## src/rtl/inst_fetch_pc_gen.sv

```systemverilog
// Fetch-request front end for the dual-way fetch path.
// Owns the program counter and keeps at most one 8-byte fetch in flight.
// Each returned 64-bit word is pushed as a way0/way1 pair once both per-way
// buffers are ready. Redirects take priority in every state, and a response
// still in flight at redirect time is discarded.
//
// state | meaning
// ------+------------------------------------------------------------
// IDLE  | no request outstanding; issue fetch of {pc,000} unless jumping
// WAIT  | one request outstanding; its response is wanted
// HOLD  | response captured, waiting for both way buffers to be ready
// DROP  | one request outstanding whose response is stale; discard it
module inst_fetch_pc_gen #(
   parameter logic [31:0] RESET_PC = 32'h8000_0000
) (
   input  logic        clk,
   input  logic        reset,
   input  logic        jumpFlag_i,
   input  logic [31:0] jumpAddr_i,
   output logic        imem_req_o,
   output logic [31:0] imem_addr_o,
   input  logic        imem_rvalid_i,
   input  logic [63:0] imem_rdata_i,
   input  logic        way0_ready_i,
   input  logic        way1_ready_i,
   output logic        way0_valid_o,
   output logic [31:0] way0_inst_o,
   output logic [31:0] way0_instAddr_o,
   output logic        way1_valid_o,
   output logic [31:0] way1_inst_o,
   output logic [31:0] way1_instAddr_o
);

   typedef enum logic [1:0] {
      S_IDLE = 2'd0,
      S_WAIT = 2'd1,
      S_HOLD = 2'd2,
      S_DROP = 2'd3
   } state_t;

   state_t      state_q;
   state_t      state_d;
   logic [28:0] pc_q;
   logic        skip0_q;
   logic [63:0] hold_data_q;
   logic        hold_skip0_q;

   logic        both_ready;
   logic        deliver;
   logic        capture;
   logic [63:0] dlv_data;
   logic        dlv_skip0;

   // Jump targets are word aligned, so the two low bits carry no information.
   logic        unused_jump_lsbs;
   assign unused_jump_lsbs = ^jumpAddr_i[1:0];

   assign both_ready  = way0_ready_i & way1_ready_i;
   assign imem_addr_o = {pc_q, 3'b000};

   // State register.
   always_ff @(posedge clk) begin
      if (reset) begin
         state_q <= S_IDLE;
      end else begin
         state_q <= state_d;
      end
   end

   // Next-state logic; a jump overrides any delivery or capture.
   always_comb begin
      state_d = state_q;
      case (state_q)
         S_IDLE: begin
            if (!jumpFlag_i) state_d = S_WAIT;
         end
         S_WAIT: begin
            if (jumpFlag_i)         state_d = imem_rvalid_i ? S_IDLE : S_DROP;
            else if (imem_rvalid_i) state_d = both_ready ? S_IDLE : S_HOLD;
         end
         S_HOLD: begin
            if (jumpFlag_i || both_ready) state_d = S_IDLE;
         end
         S_DROP: begin
            if (imem_rvalid_i) state_d = S_IDLE;
         end
         default: state_d = S_IDLE;
      endcase
   end

   // Output decode: request strobe, deliver/capture strobes and data source.
   always_comb begin
      imem_req_o = 1'b0;
      deliver    = 1'b0;
      capture    = 1'b0;
      dlv_data   = imem_rdata_i;
      dlv_skip0  = skip0_q;
      case (state_q)
         S_IDLE: begin
            imem_req_o = ~jumpFlag_i & ~reset;
         end
         S_WAIT: begin
            if (imem_rvalid_i && !jumpFlag_i) begin
               deliver = both_ready;
               capture = ~both_ready;
            end
         end
         S_HOLD: begin
            dlv_data  = hold_data_q;
            dlv_skip0 = hold_skip0_q;
            deliver   = both_ready & ~jumpFlag_i;
         end
         default: ;
      endcase
   end

   // Program counter, hold buffer and registered way outputs.
   always_ff @(posedge clk) begin
      if (reset) begin
         pc_q            <= RESET_PC[31:3];
         skip0_q         <= 1'b0;
         hold_data_q     <= '0;
         hold_skip0_q    <= 1'b0;
         way0_valid_o    <= 1'b0;
         way1_valid_o    <= 1'b0;
         way0_inst_o     <= '0;
         way1_inst_o     <= '0;
         way0_instAddr_o <= '0;
         way1_instAddr_o <= '0;
      end else begin
         way0_valid_o <= deliver & ~dlv_skip0;
         way1_valid_o <= deliver;
         if (jumpFlag_i) begin
            pc_q    <= jumpAddr_i[31:3];
            skip0_q <= jumpAddr_i[2];
         end else if (deliver) begin
            pc_q    <= pc_q + 29'd1;
            skip0_q <= 1'b0;
         end
         if (capture) begin
            hold_data_q  <= imem_rdata_i;
            hold_skip0_q <= skip0_q;
         end
         if (deliver) begin
            way0_inst_o     <= dlv_data[31:0];
            way1_inst_o     <= dlv_data[63:32];
            way0_instAddr_o <= {pc_q, 3'b000};
            way1_instAddr_o <= {pc_q, 3'b100};
         end
      end
   end

endmodule
```

## config.mk

```make
export PLATFORM = ihp-sg13g2
export DESIGN_NAME = inst_fetch_pc_gen
export DESIGN_NICKNAME = d
export VERILOG_FILES = /design/src/rtl/inst_fetch_pc_gen.sv
export SDC_FILE = /design/constraint.sdc
export NUM_CORES = 1
export LEC_CHECK = 0
export ABC_AREA = 1
export BUFFER_PORTS_ARGS = -buffer_cell sg13g2_buf_4
export CAP_MARGIN = 40
export CORE_ASPECT_RATIO = 1.75
export CORE_UTILIZATION = 46
export DETAILED_ROUTE_END_ITERATION = 8
export GPL_ROUTABILITY_DRIVEN = 0
export PLACE_DENSITY = 0.75
export SYNTH_ARGS = -nofsm -noshare
export SYNTH_HDL_FRONTEND = slang
export SYNTH_SLANG_ARGS = --single-unit
```

## constraint.sdc

```tcl
create_clock -name clk -period 1.9 [get_ports clk]
set_input_delay 0.095 -clock clk [delete_from_list [all_inputs] [get_ports clk]]
set_output_delay 0.095 -clock clk [all_outputs]
set_load 0.02 [all_outputs]
```

* Word level (Yosys, flattened, before mapping)
Cells that the tools add are included.
Word-level totals: output and inout port bits 163, input port bits 102, logic and storage cells 52, bits in registers 222
Operators by class: reduce and logical (&&, ||, !) cells 6, equality and inequality tests 7, add/subtract/negate cells 1, bitwise logic cells 8, muxes and demuxes 19
Operators by type and width (number):
- $mux 64 | 1
- $mux 29 | 2
- $add 29x1->29 const B | 1
- $mux 2 | 7
- $pmux 2 s4 | 1
- $mux 1 | 7
- $ne 2x2->1 const B | 3
- $and 1x1->1 | 4
- $eq 2x2->1 const B | 2
- $not 1->1 | 4
- $reduce_and 4->1 | 1
- $ne 3x3->1 const B | 1
- $eq 2x1->1 const B | 1
- $logic_not 2->1 | 1
- $pmux 1 s2 | 1
- $reduce_bool 2->1 | 1
- $logic_and 1x1->1 | 1
- $logic_not 1->1 | 1
- $logic_or 1x1->1 | 1

* Depth between registers and ports, before layout
Gate-level depths: netlist (run 1).
depth in word-level cells 6, gate-level depth with buffers 14, mapped depth without buffers 13

* Least setup slack after synthesis (run 1)
OpenSTA, ideal clock, no wires.
path type register to register, from register pc_q[1], to register pc_q[25], stages on the path, launching flop included 14, library setup time 0.123 ns, path slack -0.037 ns, data arrival time 1.814 ns, cells stage by stage dfrbpq_1 -> nand2_2 -> nor3_2 -> nand4_1 -> nor3_2 -> nand4_1 -> nor3_2 -> nand4_1 -> nor2_2 -> nand2_2 -> nand2_1 -> nand2_2 -> nor2_2 -> nor2_2
On the way: word-level cells in the longest chain between the ends 3
RTL lines:
- from (decl) | RTL line 43 | logic [28:0] pc_q;
- from (signal assigned) | RTL line 120 | pc_q <= RESET_PC[31:3];
- from (signal assigned) | RTL line 134 | pc_q <= jumpAddr_i[31:3];
- from (signal assigned) | RTL line 137 | pc_q <= pc_q + 29'd1;
- $add 29x1->29 | RTL line 137
- $mux 29 | RTL line 136 | end else if (deliver) begin
- $mux 29 | RTL line 133 | if (jumpFlag_i) begin
No other way between the ends. The select of a mux whose other input is x is not followed. A chain may end at the register's enable or synchronous reset.

* Worst setup path after layout (run 1)
from register pc_q[3], to register pc_q[25]
The elaborated chain is that of the path after synthesis.

==> results.sh, run 1 <==
export IMPL_start_kind="register"
export IMPL_syn2layout_area_growth_pct=50.8
export IMPL_drive_above_1_share_pct=20.2
export IMPL_tightest_slew_ns=0.247
export IMPL_clkLatencyLatePin_ns=0.37
export IMPL_r2r_start="pc_q[3]"
export IMPL_required_ns=2.15
export IMPL_drt_iter0_markers=495
export IMPL_dr_pass1_iters=4
export IMPL_vdd_drop_max_v=0.00402
export IMPL_powerDensity_nw_per_um2=413
export IMPL_setup_viol_count_final=0
export IMPL_holdWs_ns=0.0303
export IMPL_fanout_violations=1
export IMPL_routedWlPerCell_um=23.8
export IMPL_hp_start="jumpAddr_i[28]"
export IMPL_ys_ff_latch=193
export IMPL_cts_buffer_depth=3
export IMPL_fin_nets=1762
export IMPL_synthFlopType="dfrbpq_1"
export IMPL_chipWidth_um=178
export IMPL_crit_path_end_kind="register"
export IMPL_route_detailed_drc=0
export IMPL_nFillCells=1586
export IMPL_critPathLaunch="pc_q[3]"
export IMPL_grt_overflow_total=0
export IMPL_place_detailed_hpwl_um=30200
export IMPL_initial_utilization_pct=47.0
export IMPL_max_stage_delay_ns=0.20
export IMPL_synth_common_cells="a21oi_1, dfrbpq_1, o21ai_1"
export IMPL_hold_viol=0
export IMPL_num_vias=8919
export IMPL_period_share_pct=93.9
export IMPL_yosysMostFrequentCell="a21oi_1"
export IMPL_synth_top_area_cell="dfrbpq_1"
export IMPL_max_freq_mhz=560
export IMPL_path_max_fanout=4
export IMPL_violations="max-fanout violations"
export IMPL_antenna_cells=0
export IMPL_dpl_cell_count=1508
export IMPL_antenna_found_initial=0
export IMPL_setup_ws_ns=0.116
export IMPL_maxSlewViolCount=0
export IMPL_stdcell_count=1661
export IMPL_synth_area_per_cell_um2=15.9
export IMPL_relSlewSlack_pct=90.2
export IMPL_grt_pass1_vias=8987
export IMPL_track_usage_pct=10.4
export IMPL_fin_crit_ns=1.78
export IMPL_fin_skew_ns=0.00498
export IMPL_postRouteAntennaNets=0
export IMPL_cts_buffers=49
export IMPL_crit_type="reg2reg"
export IMPL_cts_tree="built"
export IMPL_ys_warn_count=1
export IMPL_ys_top_cells_by_area="dfrbpq_1, a21oi_1, o21ai_1, buf_1, nor2_1"
export IMPL_wl_um=39600
export IMPL_die_h_um=286
export IMPL_synth_area_um2=16500
export IMPL_portBuffers=254
export IMPL_drv_cap=0
export IMPL_hp_class="in2reg"
export IMPL_slowest_stage="dfrbpq_2"
export IMPL_finish_utilization_pct=70.9
export IMPL_ctsHtreeMaxLevel=5
export IMPL_grt_max_degree=17
export IMPL_clockRootBuffer="buf_8"
export IMPL_cts_clk_slew_worst_paths_ns=0.03
export IMPL_grt_pass1_wl_um=61100
export IMPL_status="finished, violations left"
export IMPL_p_leak_uw=0.846
export IMPL_num_rows=65
export IMPL_vias_per_cell=5.37
export IMPL_die_area_um2=51000
export IMPL_syn_inst=1040
export IMPL_core_um2=35100
export IMPL_dp_slack_ns=0.00892
export IMPL_io_pins=265
export IMPL_synth_top_area_share_pct=57.2
export IMPL_crit_top_cell="nor3_2"
export IMPL_synth_cell_types=26
export IMPL_cp_arrival_ns=2.04
export IMPL_path_cells="inv_1 > nor3_2 > nand4_1 > nor3_2 > nand4_1 > buf_2 > nor3_2 > nand4_1 > buf_2 > nor2_2 > nand2_2 > nor3_2 > nor2_2 > nor2_2"
export IMPL_taps=0
export IMPL_cts_sinks=193
export IMPL_yosysSeqAreaShare_pct=57.2
==> cell families (layout without fill, tap and decap cells) <==
family | Yosys count | count (layout) | synth area share (%)
AO/OA/AOI/OAI | 439 | 439 | 24.6
XOR/XNOR | 8 | 8 | 0.702
buffers and inverters | 220 | 642 | 8.57
flip-flops | 193 | 193 | 57.2
other | 2 | 201 | 0.0878
AND/OR/NAND/NOR | 178 | 178 | 8.83
==> repair_timing <==
item / 4_1_cts / 5_1_grt
pin swaps: 0 / 4
gates resized for setup: 0 / 2
setup buffers: 1 / 6
hold buffers: 94 / 0
endpoints found under the hold margin: 158 / 0
endpoints found under the setup margin: 1 / 7
==> per-stage QoR <==
stage	total power [µW]	cell area, µm²	TNS (ns)
floorplan	6110	18000	-0.0382
global placement	6440	21800	0
detailed placement	6460	21800	0
CTS	10300	24900	0
global route	10600	24900	-0.0549
finish	10300	24900	0
==> flip-flops by register name, indices dropped and copies added (netlist names) <==
signal,flops
hold_data_q,64
way0_inst_o,32
way1_inst_o,32
pc_q,29
way0_instAddr_o,29
state_q,2
hold_skip0_q,1
skip0_q,1
way0_valid_o,1
way1_instAddr_o,1
way1_valid_o,1
==> power breakdown <==
group | internal [µW] | switching [µW] | total, µW
Sequential | 5670 | 57.1 | 5720
Combinational | 404 | 425 | 829
Clock | 2510 | 1230 | 3740
Total | 8580 | 1710 | 10300
==> critical path: cells and delay by family (launching register included) <==
kind	cells	cell delay, ns
buffers and inverters	3	0.31
flip-flops	1	0.20
AND/OR/NAND/NOR	11	1.15
==> final cells by class <==
cell class	instances	area, µm²	area share, %
Multi-Input combinational cell	625	5650	22.7
Timing Repair Buffer	488	6280	25.2
Tie cell	201	1460	5.85
Inverter	102	559	2.24
Sequential cell	193	9460	38.0
Clock inverter	1	5.44	0.0218
Clock buffer	51	1520	6.09
==> per-layer routing <==
metal | track usage [%] | up-vias | wire length, µm
Metal1 | - | 4690 | -
Metal2 | 27.5 | 4007 | 22300
Metal3 | 14.8 | 219 | 15800
Metal4 | 0.597 | 3 | 1550
Metal5 | 0 | - | 13
==> placed cells by master, fill, tap and decap left out, types with 13 or more instances in the layout <==
cell type	count
buf_4	256
a21oi_1	227
tiehi	193
dfrbpq_1	189
o21ai_1	179
buf_1	127
inv_1	101
dlygate4sd3_1	94
nor2_1	91
buf_8	33
nand2_1	29
a22oi_1	24
nand3_1	19
buf_16	16
buf_2	13
==> worst paths after layout <==
path                endpoint  slack (ns)  cells after the start
max reg2reg         pc_q[25]        0.12                     14
min                 pc_q[25]        0.03                      5
min reg2reg  hold_data_q[59]        0.29                      2
max                 pc_q[25]        0.12                     14
(Power assumes the default switching activity.)
==> run 2, diff against run 1 <==
PLACE_DENSITY = 0.85   (was 0.75)
TNS_END_PERCENT = 10   (was not set)
==> run 2 against run 1 <==
Effect of this change: sequential share of layout area about the same; setup slack got worse by 0.039 ns; final area barely moved; clock-buffer cell count decreased by 1; hold slack lost 0.0094 ns; clock skew is 0.0034 ns higher; highest routed layer unchanged; combinational power grew 2%; largest cell class unchanged; clock power increased by 1%; via count grew 4.2%; final cell count is 0.12% lower; first-iteration DRC count increased by 11%; the run still ends with max-fanout violations unresolved; sequential power is essentially flat.
==> results.sh, run 2 (synthesis results as in run 1) <==
export IMPL_status="finished, violations left"
export IMPL_violations="max-fanout violations"
export IMPL_maxSlewViolCount=0
export IMPL_max_stage_delay_ns=0.22
export IMPL_drv_cap=0
export IMPL_path_cells="nand2_2 > nor3_2 > nand4_1 > nor3_2 > nand4_1 > buf_2 > nor3_2 > nand4_1 > buf_2 > nor2_2 > nand2_2 > nor3_2 > nor2_2 > nor2_2"
export IMPL_hp_class="in2reg"
export IMPL_cp_arrival_ns=2.07
export IMPL_place_detailed_hpwl_um=30700
export IMPL_antenna_cells=0
export IMPL_final_cell_mix="buf_4, a21oi_1, tiehi"
export IMPL_required_ns=2.15
export IMPL_cts_tree="built"
export IMPL_hold_viol=0
export IMPL_portBuffers=254
export IMPL_core_um2=35100
export IMPL_ctsHtreeMaxLevel=5
export IMPL_wl_um=42900
export IMPL_ff2ff_setup_slack_ns=0.08
export IMPL_chipWidth_um=178
export IMPL_taps=0
export IMPL_clkLatencyLatePin_ns=0.38
export IMPL_period_share_pct=96.0
export IMPL_p_leak_uw=0.877
export IMPL_fin_skew_ns=0.00840
export IMPL_setup_ws_ns=0.0760
export IMPL_num_vias=9294
export IMPL_tightest_slew_ns=0.355
export IMPL_route_detailed_drc=0
export IMPL_antenna_found_initial=0
export IMPL_start_kind="register"
export IMPL_max_freq_mhz=548
export IMPL_path_buf_inv=2
export IMPL_powerDensity_nw_per_um2=415
export IMPL_grt_pass1_wl_um=65000
export IMPL_cts_buffer_depth=3
export IMPL_path_max_fanout=5
export IMPL_crit_path_end_kind="register"
export IMPL_io_pins=265
export IMPL_crit_type="reg2reg"
export IMPL_track_usage_pct=11.2
export IMPL_relSlewSlack_pct=85.8
export IMPL_die_h_um=286
export IMPL_cts_clk_slew_worst_paths_ns=0.03
export IMPL_cts_sinks=193
export IMPL_cts_buffers=49
export IMPL_syn2layout_area_growth_pct=50.8
export IMPL_fin_crit_ns=1.82
export IMPL_cp_top_family="simple AND/OR/NAND/NOR gates"
export IMPL_finish_utilization_pct=71.0
export IMPL_vdd_drop_max_v=0.00616
export IMPL_drive_above_1_share_pct=20.2
export IMPL_dp_slack_ns=0.0553
export IMPL_regMostFlops="hold_data_q"
export IMPL_setup_viol_count_final=0
export IMPL_initial_utilization_pct=47.0
export IMPL_slowest_stage="dfrbpq_2"
export IMPL_die_area_um2=51000
export IMPL_fin_nets=1761
export IMPL_layout_commonest_cell="buf_4"
export IMPL_rsz0062_at_grt="true"
export IMPL_largest_register_ff_count=64
export IMPL_postRouteAntennaNets=0
export IMPL_drt_iter0_markers=548
export IMPL_fanout_violations=1
export IMPL_grt_pass1_vias=9167
export IMPL_routedWlPerCell_um=25.9
export IMPL_grt_overflow_total=0
export IMPL_num_rows=65
export IMPL_grt_max_degree=17
export IMPL_crit_top_cell="nor3_2"
export IMPL_clockRootBuffer="buf_8"
export IMPL_dr_pass1_iters=5
export IMPL_largest_registers="hold_data_q x64, way0_inst_o x32, way1_inst_o x32"
export IMPL_vias_per_cell=5.60
-- run 2: cell types whose count changed in the layout (fill, tap and decap cells not counted), sizes merged --
cell / delta
buf: -1
dlygate4sd3: -1
-- run 2: worst paths after layout --
path         depth (start not counted)       startpoint              end
min reg2reg                          2  hold_data_q[33]  hold_data_q[33]
min                                  4   jumpAddr_i[29]         pc_q[26]
max                                 14          pc_q[0]         pc_q[25]
max reg2reg                         14          pc_q[0]         pc_q[25]
-- run 2: tightest hold or removal path, cell delays in order --
cell and delay (ns):
buf_4 0.06, a22oi_1 0.08, nand2b_1 0.08, nand2_1 0.04
-- run 2: timing repair --
item | 4_1_cts | 5_1_grt
hold endpoints to repair | 156 | 0
setup buffers | 0 | 5
hold buffers | 93 | 0
gates resized for setup | 0 | 8
endpoints found under the setup margin | 0 | 14
-- run 2: cell type report --
type	instances	area, µm²
inverters	102	559
multi-input cells	625	5660
tie cells	201	1460
clock inverters	1	5.44
flip-flops and latches	193	9460
fillers	1456	10200
repair buffers	487	6290
clock buffers	50	1510
-- run 2: report_power, final --
group | internal, µW | switching, µW
sequential | 5670 | 61.2
clock | 2510 | 1280
combinational | 405 | 438
total | 8580 | 1780
-- run 2: routing by layer --
metal	vias up	global-route usage (%)	wire, µm
Metal1	4700	-	-
Metal2	4226	30.4	24000
Metal3	363	14.6	15900
Metal4	5	1.24	2940
Metal5	-	0	52
-- run 2: through the flow --
step           power (µW)  cells  hold slack [ns]  TNS (ns)  area [µm²]
3_3_place_gp         6440   1510            0.275         0       21800
6_report            10400   1659           0.0209         0       24900
4_1_cts             10400   1654          0.00671         0       24900
5_1_grt             10700   1659           0.0126    -0.198       24900
3_5_place_dp         6460   1510            0.275         0       21800
2_1_floorplan        6110   1239            0.233   -0.0382       18000
==> run 3, diff against run 2 <==
CORE_MARGIN = 20   (was not set)
==> run 3 against run 2 <==
Effect of this change: the run still ends with max-fanout violations unresolved; power barely moved; register-to-register slack barely moved; sequential share of layout area fell by 0.10 points; die area rose by 4.6%; clock skew fell by 0.0021 ns; maximum frequency fell by 0.14%; sequential power barely moved; hold slack got worse by 0.0097 ns; largest cell class unchanged.
==> results.sh, run 3 (synthesis results as in run 1) <==
export IMPL_nFillCells=1472
export IMPL_hold_viol=0
export IMPL_io_pins=265
export IMPL_path_buf_inv=3
export IMPL_cts_sinks=193
export IMPL_cts_buffers=49
export IMPL_required_ns=2.15
export IMPL_postRouteAntennaNets=0
export IMPL_grt_pass1_vias=9199
export IMPL_cts_clk_slew_worst_paths_ns=0.03
export IMPL_maxSlewViolCount=0
export IMPL_powerDensity_nw_per_um2=414
export IMPL_status="finished, violations left"
export IMPL_setup_ws_ns=0.0735
export IMPL_taps=0
export IMPL_largest_register_ff_count=64
export IMPL_vias_per_cell=5.74
export IMPL_syn2layout_area_growth_pct=51.3
export IMPL_vdd_drop_max_v=0.00406
export IMPL_fin_nets=1769
export IMPL_dp_slack_ns=0.0716
export IMPL_die_area_um2=53300
export IMPL_cp_arrival_ns=2.08
export IMPL_routedWlPerCell_um=26.6
export IMPL_num_vias=9569
export IMPL_final_area_um2=25000
export IMPL_drive_above_1_share_pct=20.5
export IMPL_num_rows=65
export IMPL_portBuffers=254
export IMPL_max_freq_mhz=547
export IMPL_placed_area_um2=22000
export IMPL_ff2ff_setup_slack_ns=0.07
export IMPL_route_detailed_drc=0
export IMPL_place_detailed_hpwl_um=32100
export IMPL_multiInputGateArea_um2=5650
export IMPL_p_int_uw=8580
export IMPL_rsz0062_at_grt="true"
export IMPL_drv_cap=0
export IMPL_fanout_violations=1
export IMPL_drt_iter0_markers=692
export IMPL_cp_top_family="simple AND/OR/NAND/NOR gates"
export IMPL_dr_pass1_iters=5
export IMPL_regArea_um2=9460
export IMPL_final_cell_mix="buf_4, a21oi_1, tiehi"
export IMPL_regMostFlops="hold_data_q"
export IMPL_violations="max-fanout violations"
export IMPL_chipWidth_um=183
export IMPL_clkPwrFrac_pct=36.4
export IMPL_initial_utilization_pct=47.0
export IMPL_period_share_pct=96.1
export IMPL_antenna_cells=0
export IMPL_holdPathStages=3
export IMPL_hp_class="in2reg"
export IMPL_p_leak_uw=0.864
export IMPL_die_h_um=291
export IMPL_crit_path_end_kind="register"
export IMPL_cts_tree="built"
export IMPL_layout_commonest_cell="buf_4"
export IMPL_clkLatencyLatePin_ns=0.37
export IMPL_ctsHtreeMaxLevel=5
export IMPL_fin_skew_ns=0.00628
export IMPL_clockRootBuffer="buf_8"
export IMPL_worstHoldEndpoint="pc_q[9]"
export IMPL_switchingPower_uw=1770
export IMPL_relSlewSlack_pct=86.3
export IMPL_max_stage_delay_ns=0.21
export IMPL_track_usage_pct=10.9
export IMPL_grt_max_degree=17
export IMPL_slowest_stage="dfrbpq_2"
export IMPL_crit_top_cell="nor3_2"
export IMPL_largest_registers="hold_data_q x64, way0_inst_o x32, way1_inst_o x32"
export IMPL_start_kind="register"
export IMPL_fin_crit_ns=1.83
export IMPL_rr_worst_depth=15
export IMPL_grt_pass1_wl_um=66400
export IMPL_antenna_found_initial=0
export IMPL_core_um2=35100
export IMPL_r2r_end="pc_q[25]"
export IMPL_grt_overflow_total=0
export IMPL_power_frac_comb_pct=8.2
export IMPL_setup_viol_count_final=0
export IMPL_p_seq_share_pct=55.3
export IMPL_path_max_fanout=5
export IMPL_crit_type="reg2reg"
export IMPL_hp_start="jumpAddr_i[12]"
export IMPL_cts_buffer_depth=3
export IMPL_path_cells="nand2_2 > nor3_2 > nand4_1 > buf_2 > nor3_2 > nand4_1 > buf_2 > nor3_2 > nand4_1 > buf_2 > nor2_2 > nand2_2 > nor3_2 > nor2_2 > nor2_2"
export IMPL_r2r_start="pc_q[1]"
export IMPL_wl_um=44300
export IMPL_swShare_pct=17.1
export IMPL_tightest_slew_ns=0.345
run 3: area by class of cell:
class	count	area share, %
clock buffer	51	6.07
clock inverter	1	0.0218
inverter	102	2.23
multi-input combinational	625	22.6
sequential	193	37.8
tie	201	5.83
timing repair buffer	495	25.4
run 3: worst max path at each step:
stage | start | endpoint | slack, ns | cells after the start
floorplan | pc_q[1] | pc_q[25] | -0.02 | 13
global placement | pc_q[1] | pc_q[25] | 0.1 | 14
detailed placement | pc_q[1] | pc_q[25] | 0.07 | 13
CTS | pc_q[1] | pc_q[25] | 0.02 | 13
global route | pc_q[1] | pc_q[25] | -0.09 | 16
finish | pc_q[1] | pc_q[25] | 0.07 | 15
run 3: timing repair:
| action | in CTS | in global routing |
|---|---|---|
| setup endpoints to repair | 0 | 18 |
| setup buffers | 0 | 3 |
| resized for setup | 0 | 4 |
| endpoints found under the hold margin | 153 | 0 |
| hold buffers | 89 | 0 |
run 3: metrics by stage:
stage	hold slack, ns	TNS, ns	cells	utilization, %	total power [µW]
6_report	0.0112	0	1668	71.2	10400
5_1_grt	0.000873	-0.266	1668	71.2	10600
4_1_cts	0.00100	0	1665	71.1	10300
3_5_place_dp	0.284	0	1524	62.6	6470
3_3_place_gp	0.278	0	1522	62.5	6450
2_1_floorplan	0.233	-0.0382	1239	-	6110
run 3: worst reg2reg max path, stage delays in order, from the launching register on:
cell,delay (ns)
dfrbpq_2,0.21
nand2_2,0.09
nor3_2,0.10
nand4_1,0.12
buf_2,0.12
nor3_2,0.12
nand4_1,0.12
buf_2,0.12
nor3_2,0.10
nand4_1,0.12
buf_2,0.13
nor2_2,0.09
nand2_2,0.08
nor3_2,0.09
nor2_2,0.06
nor2_2,0.04
run 3: layer usage:
| metal | track usage, % | wire length (µm) |
|---|---|---|
| Metal5 | 0 | 0 |
| Metal4 | 0.786 | 3120 |
| Metal2 | 30.9 | 24800 |
| Metal3 | 13.9 | 16400 |
run 3: power groups by stage:
stage                     sequential [µW]  combinational (µW)  clock (µW)
final                                5730                 852        3770
after global routing                 5730                 920        3970
after CTS                            5720                 824        3790
after detailed placement             5770                 695           0
after global placement               5770                 680           0
after floorplan                      5800                 310           0
